**src/rtl/iir_pkg.sv**
```systemverilog
// rtl/iir_pkg.sv - shared state encoding and coefficient helpers for the IIR coefficient controller
package iir_pkg;

  typedef enum logic [1:0] {
    IDLE  = 2'd0,
    ARMED = 2'd1,
    FLUSH = 2'd2
  } state_t;

  function automatic int tap_lsb(input int tap, input int width);
    return tap * width;
  endfunction

  function automatic logic [31:0] unity(input int frac);
    return 32'd1 << frac;
  endfunction

endpackage

```
**src/rtl/iir_coeff_ctrl_if.sv**
```systemverilog
// rtl/iir_coeff_ctrl_if.sv - host coefficient write port (valid/ready)
interface iir_coeff_ctrl_if #(
  parameter int ADDR_W      = 4,
  parameter int COEFF_WIDTH = 16
);
  logic                   wr_valid;
  logic                   wr_ready;
  logic [ADDR_W-1:0]      wr_addr;
  logic [COEFF_WIDTH-1:0] wr_data;

  modport master (output wr_valid, output wr_addr, output wr_data, input wr_ready);
  modport slave  (input wr_valid, input wr_addr, input wr_data, output wr_ready);
endinterface

```
**src/rtl/iir_coeff_ctrl_coeff_bank.sv**
```systemverilog
// rtl/iir_coeff_ctrl_coeff_bank.sv - coefficient register bank with write port and parallel load
module coeff_bank
  import iir_pkg::*;
#(
  parameter int ENTRIES     = 5,
  parameter int COEFF_WIDTH = 16,
  parameter int COEFF_FRAC  = 14,
  parameter int ADDR_W      = 4
) (
  input  logic                           clk,
  input  logic                           rst_n,
  input  logic                           we,
  input  logic [ADDR_W-1:0]              waddr,
  input  logic [COEFF_WIDTH-1:0]         wdata,
  input  logic                           load,
  input  logic [ENTRIES*COEFF_WIDTH-1:0] load_data,
  output logic [ENTRIES*COEFF_WIDTH-1:0] q
);

  // Entry 0 resets to unity gain so an unconfigured filter passes samples through.
  localparam logic [COEFF_WIDTH-1:0] UNITY = COEFF_WIDTH'(unity(COEFF_FRAC));
  localparam logic [ENTRIES*COEFF_WIDTH-1:0] RESET_Q = (ENTRIES*COEFF_WIDTH)'(UNITY);

  always_ff @(posedge clk or negedge rst_n) begin
    if (!rst_n) begin
      q <= RESET_Q;
    end else if (load) begin
      q <= load_data;
    end else if (we) begin
      for (int k = 0; k < ENTRIES; k++) begin
        if (waddr == ADDR_W'(k)) q[tap_lsb(k, COEFF_WIDTH) +: COEFF_WIDTH] <= wdata;
      end
    end
  end

endmodule

```
**src/rtl/iir_coeff_ctrl.sv**
```systemverilog
// rtl/iir_coeff_ctrl.sv - shadow/active IIR coefficient banks with sample-aligned swap and delay-line flush
module iir_coeff_ctrl
  import iir_pkg::*;
#(
  parameter int N            = 3,
  parameter int M            = 2,
  parameter int COEFF_WIDTH  = 16,
  parameter int COEFF_FRAC   = 14,
  parameter int FLUSH_CYCLES = 4,
  parameter int ADDR_W       = 4
) (
  input  logic                     clk,
  input  logic                     rst_n,
  iir_coeff_ctrl_if.slave          wr,
  input  logic                     commit,
  input  logic                     sample_en,
  output logic [COEFF_WIDTH*N-1:0] packed_b_coeffs,
  output logic [COEFF_WIDTH*M-1:0] packed_a_coeffs,
  output logic                     filt_clr_n,
  output logic                     swapped,
  output logic                     busy,
  output logic                     err
);

  localparam int ENTRIES = N + M;
  localparam int CNT_W   = (FLUSH_CYCLES > 1) ? $clog2(FLUSH_CYCLES) : 1;

  state_t                         state;
  logic                           ready_q;
  logic [CNT_W-1:0]               cnt;
  logic [ENTRIES*COEFF_WIDTH-1:0] shadow_q;
  logic [ENTRIES*COEFF_WIDTH-1:0] active_q;
  logic                           wr_fire;
  logic                           in_range;
  logic                           swap_now;

  assign wr.wr_ready = ready_q;
  assign wr_fire     = wr.wr_valid & ready_q;
  assign in_range    = {1'b0, wr.wr_addr} < (ADDR_W+1)'(ENTRIES);
  assign swap_now    = (state == ARMED) & sample_en;

  coeff_bank #(
    .ENTRIES(ENTRIES), .COEFF_WIDTH(COEFF_WIDTH), .COEFF_FRAC(COEFF_FRAC), .ADDR_W(ADDR_W)
  ) u_shadow (
    .clk(clk), .rst_n(rst_n),
    .we(wr_fire), .waddr(wr.wr_addr), .wdata(wr.wr_data),
    .load(1'b0), .load_data('0),
    .q(shadow_q)
  );

  coeff_bank #(
    .ENTRIES(ENTRIES), .COEFF_WIDTH(COEFF_WIDTH), .COEFF_FRAC(COEFF_FRAC), .ADDR_W(ADDR_W)
  ) u_active (
    .clk(clk), .rst_n(rst_n),
    .we(1'b0), .waddr('0), .wdata('0),
    .load(swap_now), .load_data(shadow_q),
    .q(active_q)
  );

  assign packed_b_coeffs = active_q[COEFF_WIDTH*N-1:0];
  assign packed_a_coeffs = active_q[COEFF_WIDTH*ENTRIES-1:COEFF_WIDTH*N];

  always_ff @(posedge clk or negedge rst_n) begin
    if (!rst_n) begin
      state      <= IDLE;
      ready_q    <= 1'b1;
      filt_clr_n <= 1'b1;
      swapped    <= 1'b0;
      busy       <= 1'b0;
      err        <= 1'b0;
      cnt        <= '0;
    end else begin
      swapped <= 1'b0;
      case (state)
        IDLE: begin
          if (wr_fire && !in_range) err <= 1'b1;
          // A commit clears err even if this cycle's write was out of range.
          if (commit) begin
            state   <= ARMED;
            ready_q <= 1'b0;
            busy    <= 1'b1;
            err     <= 1'b0;
          end
        end
        ARMED: begin
          if (sample_en) begin
            swapped <= 1'b1;
            if (FLUSH_CYCLES > 0) begin
              state      <= FLUSH;
              filt_clr_n <= 1'b0;
              cnt        <= CNT_W'(FLUSH_CYCLES - 1);
            end else begin
              state   <= IDLE;
              ready_q <= 1'b1;
              busy    <= 1'b0;
            end
          end
        end
        FLUSH: begin
          if (cnt == '0) begin
            state      <= IDLE;
            filt_clr_n <= 1'b1;
            ready_q    <= 1'b1;
            busy       <= 1'b0;
          end else begin
            cnt <= cnt - 1'b1;
          end
        end
        default: begin
          state      <= IDLE;
          ready_q    <= 1'b1;
          filt_clr_n <= 1'b1;
          busy       <= 1'b0;
        end
      endcase
    end
  end

endmodule

```
**src/flat_wrapper.sv**
```systemverilog
// flat-port wrapper written by rule: the top's interface ports become plain ports
module iir_coeff_ctrl_flat import iir_pkg::*;
#(
  parameter int N            = 3,
  parameter int M            = 2,
  parameter int COEFF_WIDTH  = 16,
  parameter int COEFF_FRAC   = 14,
  parameter int FLUSH_CYCLES = 4,
  parameter int ADDR_W       = 4
)
  (clk, rst_n, commit, sample_en, packed_b_coeffs, packed_a_coeffs, filt_clr_n, swapped, busy, err, wr_wr_valid, wr_wr_addr, wr_wr_data, wr_wr_ready);
  iir_coeff_ctrl_if #(.ADDR_W(ADDR_W), .COEFF_WIDTH(COEFF_WIDTH)) wr_i ();
  input  logic clk;
  input  logic rst_n;
  input  logic commit;
  input  logic sample_en;
  output logic [COEFF_WIDTH*N-1:0] packed_b_coeffs;
  output logic [COEFF_WIDTH*M-1:0] packed_a_coeffs;
  output logic filt_clr_n;
  output logic swapped;
  output logic busy;
  output logic err;
  input wire logic [$bits(wr_i.wr_valid)-1:0] wr_wr_valid;
  input wire logic [$bits(wr_i.wr_addr)-1:0] wr_wr_addr;
  input wire logic [$bits(wr_i.wr_data)-1:0] wr_wr_data;
  output wire logic [$bits(wr_i.wr_ready)-1:0] wr_wr_ready;
  assign wr_i.wr_valid = wr_wr_valid;
  assign wr_i.wr_addr = wr_wr_addr;
  assign wr_i.wr_data = wr_wr_data;
  assign wr_wr_ready = wr_i.wr_ready;
  iir_coeff_ctrl #(.N(N), .M(M), .COEFF_WIDTH(COEFF_WIDTH), .COEFF_FRAC(COEFF_FRAC), .FLUSH_CYCLES(FLUSH_CYCLES), .ADDR_W(ADDR_W)) u_core (.clk(clk), .rst_n(rst_n), .wr(wr_i), .commit(commit), .sample_en(sample_en), .packed_b_coeffs(packed_b_coeffs), .packed_a_coeffs(packed_a_coeffs), .filt_clr_n(filt_clr_n), .swapped(swapped), .busy(busy), .err(err));
endmodule
```
**config.mk**
```make
export PLATFORM = ihp-sg13g2
export DESIGN_NAME = iir_coeff_ctrl_flat
export DESIGN_NICKNAME = d
export VERILOG_FILES = /design/src/rtl/iir_pkg.sv /design/src/rtl/iir_coeff_ctrl_if.sv /design/src/rtl/iir_coeff_ctrl_coeff_bank.sv /design/src/rtl/iir_coeff_ctrl.sv /design/src/flat_wrapper.sv
export SDC_FILE = /design/constraint.sdc
export NUM_CORES = 1
export LEC_CHECK = 0
export ABC_AREA = 1
export BUFFER_PORTS_ARGS = -buffer_cell sg13g2_buf_2
export CAP_MARGIN = 20
export CORE_MARGIN = 20
export CORE_UTILIZATION = 40
export DETAILED_ROUTE_END_ITERATION = 8
export GPL_TIMING_DRIVEN = 0
export PLACE_DENSITY = 0.63
export SLEW_MARGIN = 20
export SYNTH_ARGS = -nofsm -noshare
export SYNTH_HDL_FRONTEND = slang
export SYNTH_SLANG_ARGS = --single-unit
```
**constraint.sdc**
```tcl
create_clock -name clk -period 1.75 [get_ports clk]
set_input_delay 0.0875 -clock clk [delete_from_list [all_inputs] [get_ports clk]]
set_output_delay 0.0875 -clock clk [all_outputs]
set_load 0.02 [all_outputs]
```
==> metrics, run 1 <==
crit-path max FO 8; core area a little under 30000 um2; Worst R2R Setup Slack 0.22 ns; crit path from u_core.state[1]; initial antenna violation count 0; Slew @ Worst Pin ~0.34 ns; Min-Delay Path Class in2reg; # port buffers approximately 110; Setup Skew between 0.007 and 0.008 ns; DR WL Metal3 between 10 and 15 mm; Via Count around 4.8k; area of the die 46600 um2; final wirelength roughly 26 mm; y dimension of the die about 220 um; max-fanout violation count 1; FF+latch count, synth between 150 and 200; post-synthesis xor/xnor area fraction 0%; crit path DAT 1.78 ns; Post-Syn Nets between 500 and 600; DR WL/cell about 33 um; CTS resizes 0; first-pass GRT wire length roughly 39 mm; overall global routing resource usage ~7.7%; simple-gate share of the synthesized area a little under an eighth; Pleak about 1000 nW; failing checks fanout limit; layout cell share with drive strength beyond 1 approximately a quarter; nets between 800 and 900; tapcell count 0; Crit Path Class reg2reg; Multi-input gate area around 3400 um2; compound-cell area share of the yosys netlist 3.96%; synthesized area ~12000 um2; CTS tree built; Initial Util around two fifths; post-layout minimum cycle time approximately 1.5 ns; largest net degree at the start of global routing 17; R2R cell count 8; Pwr Density ~920 nW/um2; Worst R2R Start u_core.state[1]; Site Rows 45; 1st-iter DRT viols between 200 and 250; Worst slew margin approximately 87%; register area 8280 um2; HPWL after DPL between 15 and 20 mm; Avg Cell Area, Syn 22.5 um2; CP Capture Type flop; worst hold path startpoint wr_wr_addr[2]; setup_tns 0 ns; Final Max Tran Viols 0; synth unique cells 19; startpoint types flop; post-route ant nets 0; Num CTS Buffers between 40 and 50; Final setup viols 0; Min Hold Slack roughly 0.086 ns; peak supply drop between 0.008 and 0.009 V; synthesized instance count roughly 550; R2R Path End u_core.u_active.q[67]; via/cell ratio ~6.0; Tcrit/Tclk final ~88%; Clock Latency Late Sink ~0.37 ns; RSZ-0062 raised after global routing false; io pins 110; # fillers between 1.5k and 2k; vias in the first global route roughly 5.3k; post-synthesis mux area share 11.6%; gp weighted congestion roughly 0.53; area grow syn2layout 27.0%; Sink Count about 170; CTS max path bufs 3; Layout Cells excl Fill 796; Fin. Hold Viols 0; iteration count of the initial detailed-routing pass 4; diode count 0; drt drc 0; placed cells 715; largest family of logic cells by synthesized area simple AND/OR/NAND/NOR gates; post-synthesis sequential area ratio 67.0%; Final Power approximately 14 mW; Worst-path clk slew 0.03 ns; grt ovf 0; status complete, but fails checks; Req. time, crit path approximately 2 ns; htree depth 5; WL Metal2 roughly 13 mm; Final Core Density around 53%; FMAX roughly 650 MHz; worst setup path end u_core.u_active.q[67]; clk root buf buf_8; Metal4 routed WL 514 um; Yosys Warn Count 1; Max Cap Viol 0; die width 216 um
how the worst min path moves through the flow:
stage / slack (ns) / endpoint / cells after the start
final: 0.09 / u_core.u_shadow.q[64] / 5
after global routing: 0.08 / u_core.u_shadow.q[63] / 7
after CTS: 0.08 / u_core.u_shadow.q[64] / 5
after detailed placement: 0.27 / u_core.u_shadow.q[48] / 3
after global placement: 0.28 / u_core.u_shadow.q[31] / 2
after floorplan: 0.17 / u_core.u_shadow.q[14] / 1
metal layers:
| layer | global-route usage, % | vias up | share of wire, % |
|---|---|---|---|
| Metal5 | 0 | - | 0 |
| Metal4 | 0 | 0 | 2.0 |
| Metal3 | 13.0 | 62 | 47 |
| Metal2 | 18.4 | 2236 | 51 |
| Metal1 | - | 2480 | - |
cell usage after synthesis:
master	n	share of area, %
a21oi_1	4	0.29
buf_1	5	0.29
buf_2	7	0.51
buf_4	12	1.4
buf_8	10	1.9
dfrbpq_1	169	67
inv_1	33	1.5
inv_4	1	0.088
mux2_1	79	12
nand2_1	123	7.2
nand2_2	4	0.35
nand2b_1	1	0.073
nand3_1	4	0.29
nand4_1	34	3.0
nor2_1	7	0.41
nor2_2	3	0.26
nor2b_1	1	0.073
nor3_1	1	0.073
o21ai_1	50	3.7
placed cells by master, fill, tap and decap left out:
cell / instances
inv_4: 1
nor2b_1: 1
buf_16: 16
nand3_1: 4
nor2_1: 7
buf_1: 65
inv_1: 42
nand2b_1: 1
mux2_1: 79
nand2_2: 4
a21oi_1: 4
dlygate4sd3_1: 23
o21ai_1: 50
nor3_1: 1
buf_2: 114
nand2_1: 123
nand4_1: 34
buf_4: 12
dfrbpq_1: 169
buf_8: 43
nor2_2: 3
cell type report:
class / count / area share [%]
Sequential cell: 169 / 52.8
Clock inverter: 9 / 0.312
Multi-Input combinational cell: 311 / 21.5
Clock buffer: 49 / 9.59
Inverter: 34 / 1.21
Timing Repair Buffer: 190 / 11.4
Buffer: 34 / 3.25
power breakdown:
| group | switching (mW) | internal [mW] |
|---|---|---|
| clock network | 1.27 | 2.73 |
| registers | 0.533 | 7.31 |
| logic | 1.28 | 1.28 |
per-stage QoR:
step           worst slack, ns  instance area, um2
2_1_floorplan            0.877               12400
3_3_place_gp            -0.588               13300
3_5_place_dp             0.199               13800
4_1_cts                  0.187               15700
5_1_grt                  0.107               15700
6_report                 0.217               15700
flip-flops by register name, summed over array words and instances, names as in the netlist:
register            cells
u_core.busy             1
u_core.cnt              2
u_core.err              1
u_core.filt_clr_n       1
u_core.state            2
u_core.swapped          1
u_core.u_active.q      80
u_core.u_shadow.q      80
u_core.wr.wr_ready      1
critical path, cell delays in order, from the launching register on:
cell and delay (ns):
dfrbpq_1 0.21, inv_1 0.08, nand3_1 0.05, buf_2 0.10, buf_8 0.09, buf_1 0.28
buf_8 0.16, buf_1 0.23, mux2_1 0.21
cells by family after synthesis:
family / count (synthesis)
buffers and inverters: 68
DFF: 169
muxes: 79
AOI/OAI and AO/OA: 54
and+or+nand+nor: 178
timing repair:
action | in CTS | in global routing
endpoints found under the hold margin | 46 | 0
setup buffers | 0 | 0
hold buffers | 23 | 0
No activity file was read; power rests on OpenSTA's default activity.
==> run 2: changes to the inputs <==
Settings changed: PLACE_DENSITY 0.63 to 0.61, SYNTH_HIERARCHICAL set to 1.
==> metrics, run 2 <==
post-placement setup slack -0.0517 ns (-0.250 ns); setup ws final 0.129 ns (-0.0887 ns); Req. time, crit path 2.00 ns (about the same); Worst-path clk slew 0.03 ns (about the same); FMAX 617 MHz (-5.5%); drt drc 0 (unchanged); post-route ant nets 0 (unchanged); tapcell count 0 (unchanged); Initial Util 40.8% (-0.70 points); post-layout minimum cycle time 1.62 ns (+0.0887 ns); dominant cells by area after synthesis dfrbpq_1 (50%), nand2_1 (12%), nand3_1 (9.4%), o21ai_1 (8.8%), nand2_2 (6.8%); clk root buf buf_8; vias in the first global route 8433 (+59%); CTS tree built; Worst slew margin 87.8% (+1.2 points); Final Core Density 50.4% (-2.3 points); Tcrit/Tclk final 92.7% (+5.1 points); Final Power 14.5 mW (+1.1%); most numerous cell in the Yosys netlist nand2_1; DR WL Metal3 19.3 mm (+56%); CTS max path bufs 3 (unchanged); Pwr Density 710 nW/um2 (-23%); htree depth 5 (unchanged); final wirelength 39.5 mm (+50%); Fin. Hold Viols 0 (unchanged); biggest area consumer among synthesized cells dfrbpq_1; max-fanout violation count 1 (unchanged); Sink Count 169 (unchanged); post-synth top area share 49.9% (-17 points); first-pass GRT wire length 58.5 mm (+48%); synth unique cells 21 (+2); Yosys Warn Count 6 (+5); 1st-iter DRT viols 449 (+120%); Max Cap Viol 0 (unchanged); status complete, but fails checks; Final Max Tran Viols 0 (unchanged); Site Rows 53 (+18%); DR WL/cell 26.4 um (-20%); die width 244 um (+13%); Pleak 1380 nW (+37%); initial antenna violation count 0 (unchanged); Min-Delay Path Class in2reg; most frequent cells in the layout nand2_1 (268), inv_1 (183), nand3_1 (171); CP Capture Type flop; io pins 110 (unchanged); area grow syn2layout 23.6%; via/cell ratio 5.45 (-9.3%); Setup Skew 0.00627 ns (-0.000995 ns); Commonest cells post-synth nand2_1 (268), inv_1 (174), nand3_1 (171), dfrbpq_1 (169), o21ai_1 (160); synthesized instance count 1151 (+110%); HPWL after DPL 31.3 mm (+58%); startpoint types flop; Clock Latency Late Sink 0.37 ns (about the same); Crit Path Class reg2reg; Top FF cell, synth dfrbpq_1; overall global routing resource usage 8.90% (+1.2 points); Min Hold Slack 0.0353 ns (-0.0502 ns); Metal4 routed WL 1.29 mm (+150%); crit-path max FO 8 (unchanged); # port buffers 109 (+1.9%); Avg Cell Area, Syn 14.4 um2 (-36%); Slew @ Worst Pin 0.306 ns (-0.0307 ns); largest net degree at the start of global routing 17 (unchanged); synthesized area 16600 um2 (+34%); crit path DAT 1.87 ns (+0.09 ns); y dimension of the die 244 um (+13%); nets 1518 (+86%); Via Count 8169 (+71%); core area 40700 um2 (+36%); commonest non-fill, non-tap cell in the layout nand2_1; post-synthesis sequential area ratio 49.9% (-17 points); peak supply drop 0.0167 V (+91%); iteration count of the initial detailed-routing pass 4 (unchanged); FF+latch count, synth 169 (unchanged); Largest regs u_core/u_active/q (80), u_core/u_shadow/q (80); diode count 0 (unchanged); gp weighted congestion 0.485 (-8.9%); Num CTS Buffers 49 (unchanged); Worst R2R Setup Slack 0.13 ns (-0.09 ns); Final setup viols 0 (unchanged); failing checks fanout limit; layout cell share with drive strength beyond 1 23.5% (-0.78 points); WL Metal2 18.9 mm (+41%); grt ovf 0 (unchanged); area of the die 59300 um2 (+27%); RSZ-0062 raised after global routing false
[run 2: changes by cell type after synthesis, moves of 34 or more]
cell / change
o21ai_1: +110
nand3_1: +167
nand2_1: +145
mux2_1: -79
inv_1: +141
nand4_1: -34
nand2_2: +100
[run 2: cell type report]
cell class	count	area [um2]
Fill cell	2416	20200
Inverter	182	1020
Timing Repair Buffer	182	1560
Tie cell	110	798
Buffer	70	942
Clock buffer	49	1500
Clock inverter	9	49.0
Sequential cell	169	8280
Multi-Input combinational cell	729	6340
[run 2: repair_timing]
item / CTS / global route
endpoints found under the setup margin: 44 / 46
hold buffers: 3 / 0
gates resized for setup: 1 / 7
pin swaps: 0 / 4
hold endpoints to repair: 5 / 0
setup buffers: 0 / 3
[run 2: stage by stage]
step | instance area [um2] | cells | setup TNS, ns
finish | 20500 | 1500 | 0
global route | 20500 | 1500 | 0
global placement | 18400 | 1369 | -101.45
detailed placement | 18800 | 1436 | -0.622
CTS | 20500 | 1497 | 0
floorplan | 17400 | 1260 | 0
[run 2: power breakdown]
part / internal (mW) / switching (mW) / total (mW)
Clock: 2.73 / 1.26 / 3.99
Sequential: 6.73 / 0.412 / 7.14
Combinational: 1.33 / 2.08 / 3.41
[run 2: worst max-delay path: stages (launching register included)]
cell and delay (ns):
dfrbpq_1 0.22, inv_4 0.04, nand2_2 0.05, nor2b_2 0.13
inv_2 0.06, buf_8 0.08, buf_2 0.14, buf_8 0.11
buf_2 0.12, buf_2 0.10, buf_2 0.12, o21ai_1 0.21
nand2_2 0.09, nand2_1 0.04
[run 2: logic make-up (layout without fill, tap and decap cells)]
| logic type | after synthesis | after routing | share of synthesized area (%) |
|---|---|---|---|
| flops | 169 | 169 | 49.9 |
| buf+inv | 252 | 492 | 11.8 |
| compound gates | 167 | 167 | 9.17 |
| simple gates | 562 | 562 | 29.0 |
| other cells | 1 | 110 | 0.0438 |
[run 2: path summary, 6_finish.rpt]
kind,from,to,cells after the start
max,u_core/state[1],u_core/u_active/q[71],13
min in group asynchronous,rst_n,u_core/u_active/q[55],4
max reg2reg,u_core/state[1],u_core/u_active/q[71],13
min,wr_wr_data[14],u_core/u_shadow/q[46],5
max in group asynchronous,rst_n,u_core/u_active/q[38],5
min reg2reg,u_core/u_shadow/q[45],u_core/u_shadow/q[45],2
[run 2: layer usage]
metal / global-route usage [%] / vias to the layer above / share of wire [%]
Metal4: 0.438 / 2 / 3.3
Metal2: 20.0 / 3679 / 48
Metal1: - / 4327 / -
Metal3: 15.6 / 161 / 49
Metal5: 0 / - / 0
==> run 3: changes to the inputs <==
Settings changed: CTS_BUF_LIST set to sg13g2_buf_4, PLACE_DENSITY 0.61 to not set.
==> metrics, run 3 (synthesized netlist as in run 2, its figures left out) <==
status complete, but fails checks; failing checks fanout limit; tapcell count 0 (unchanged); RSZ-0062 raised after global routing false; die width 244 um (unchanged); overall global routing resource usage 8.75% (-0.15 points); y dimension of the die 244 um (unchanged); core area 40700 um2 (unchanged); post-layout minimum cycle time 1.61 ns (-0.0134 ns); CP Capture Type flop; post-route ant nets 0 (unchanged); Min-Delay Path Class in2reg; grt ovf 0 (unchanged); layout cell share with drive strength beyond 1 23.4% (-0.051 points); gp weighted congestion 0.485 (about the same); CTS tree built; FMAX 622 MHz (+0.83%); crit path DAT 1.89 ns (+0.02 ns); initial antenna violation count 0 (unchanged); Pwr Density 635 nW/um2 (-11%); drt drc 0 (unchanged); io pins 110 (unchanged); diode count 0 (unchanged); startpoint types flop; Worst slew margin 88.5% (+0.67 points); htree depth 5 (unchanged); Worst-path clk slew 0.04 ns (about the same); crit-path max FO 8 (unchanged); Slew @ Worst Pin 0.289 ns (-0.0168 ns); HPWL after DPL 31.2 mm (-0.33%); Largest regs u_core/u_active/q (80), u_core/u_shadow/q (80); vias in the first global route 8385 (-0.57%); Final Power 12.5 mW (-14%); first-pass GRT wire length 58.0 mm (-0.79%); area grow syn2layout 18.9%; DR WL Metal3 18.6 mm (-3.5%); Initial Util 40.8% (unchanged); Metal4 routed WL 2.08 mm (+61%); most frequent cells in the layout nand2_1 (268), inv_1 (183), nand3_1 (171); Fin. Hold Viols 0 (unchanged); post-placement setup slack -0.128 ns (-0.0764 ns); area of the die 59300 um2 (unchanged); final wirelength 39.0 mm (-1.3%); WL Metal2 18.3 mm (-3.5%); largest net degree at the start of global routing 17 (unchanged); Req. time, crit path 2.03 ns (+0.03 ns); Max Cap Viol 0 (unchanged); 1st-iter DRT viols 481 (+7.1%); # fillers 2482 (+2.7%); Site Rows 53 (unchanged); clk root buf buf_4; DR WL/cell 26.0 um (-1.2%); via/cell ratio 5.55 (+1.9%); # port buffers 109 (unchanged); commonest non-fill, non-tap cell in the layout nand2_1; Num CTS Buffers 49 (unchanged); Crit Path Class reg2reg; Setup Skew 0.0159 ns (+0.00964 ns); Tcrit/Tclk final 91.9% (-0.76 points); iteration count of the initial detailed-routing pass 5 (+1); Pleak 1400 nW (+1.6%); Via Count 8315 (+1.8%); max-fanout violation count 1 (unchanged); Sink Count 169 (unchanged); nets 1517 (-0.066%); CTS max path bufs 3 (unchanged); Clock Latency Late Sink 0.41 ns (+0.04 ns); setup ws final 0.142 ns (+0.0134 ns); peak supply drop 0.0216 V (+29%); Final Max Tran Viols 0 (unchanged); Final setup viols 0 (unchanged)
[run 3: cell count changes in the layout (fill, tap and decap cells not counted), sizes merged]
cell         previous run  this run
buf                   298       294
dlygate4sd3             3         6
[run 3: timing repair]
item                       CTS  global route
hold buffers                 5             1
hold endpoints to repair     7             1
gates resized for setup      1             6
cloned                       0             0
setup buffers                1             0
pin swaps                    0             4
setup endpoints to repair   50            19
[run 3: critical path, cell delays in order (launching register included)]
cell	delay, ns
dfrbpq_1	0.24
inv_4	0.05
nand2_2	0.04
nor2b_2	0.05
inv_2	0.04
buf_8	0.07
buf_2	0.15
buf_4	0.14
buf_1	0.18
buf_2	0.15
buf_1	0.19
nand3_1	0.14
nand2_1	0.05
[run 3: area by class of cell]
class / instances / area (um2) / share of cell area, %
plain buffers: 70 / 942 / 4.78
multi-input cells: 729 / 6340 / 32.1
tie cells: 110 / 798 / 4.05
clock buffers: 49 / 711 / 3.61
clock inverters: 9 / 49.0 / 0.249
inverters: 182 / 1020 / 5.16
flip-flops and latches: 169 / 8280 / 42.0
repair buffers: 181 / 1580 / 8.01
[run 3: worst paths after layout]
kind | startpoint | to | slack, ns | depth (start not counted)
setup reg to reg | u_core/state[1] | u_core/u_active/q[67] | 0.14 | 12
hold / removal | wr_wr_addr[3] | u_core/err | 0.04 | 6
max in group asynchronous | rst_n | u_core/u_active/q[70] | 0.91 | 5
min in group asynchronous | rst_n | u_core/u_shadow/q[47] | 0.22 | 3
setup / recovery | u_core/state[1] | u_core/u_active/q[67] | 0.14 | 12
hold reg to reg | u_core/busy | u_core/busy | 0.29 | 2
[run 3: metrics by stage]
stage	utilization [%]	cell area (um2)	std cells	TNS, ns	hold slack (ns)
3_5_place_dp	46.3	18800	1434	-2.07	0.258
6_report	48.5	19700	1499	0	0.0436
3_3_place_gp	45.1	18400	1369	-96.88	0.244
5_1_grt	48.5	19700	1499	0	0.0480
2_1_floorplan	-	17400	1260	0	0.169
4_1_cts	48.4	19700	1498	0	0.0123
[run 3: routing by layer]
layer | up-vias | share of wire (%) | track usage (%)
Metal1 | 4313 | - | -
Metal2 | 3733 | 47 | 20.3
Metal3 | 261 | 48 | 15.0
Metal4 | 8 | 5.3 | 0.290
Metal5 | - | 0.11 | 0
[run 3: report_power, final]
group	switching (mW)	total, mW	internal, mW
clock	0.957	2.00	1.04
sequential	0.417	7.13	6.71
combinational	2.06	3.39	1.33
total	3.44	12.5	9.08
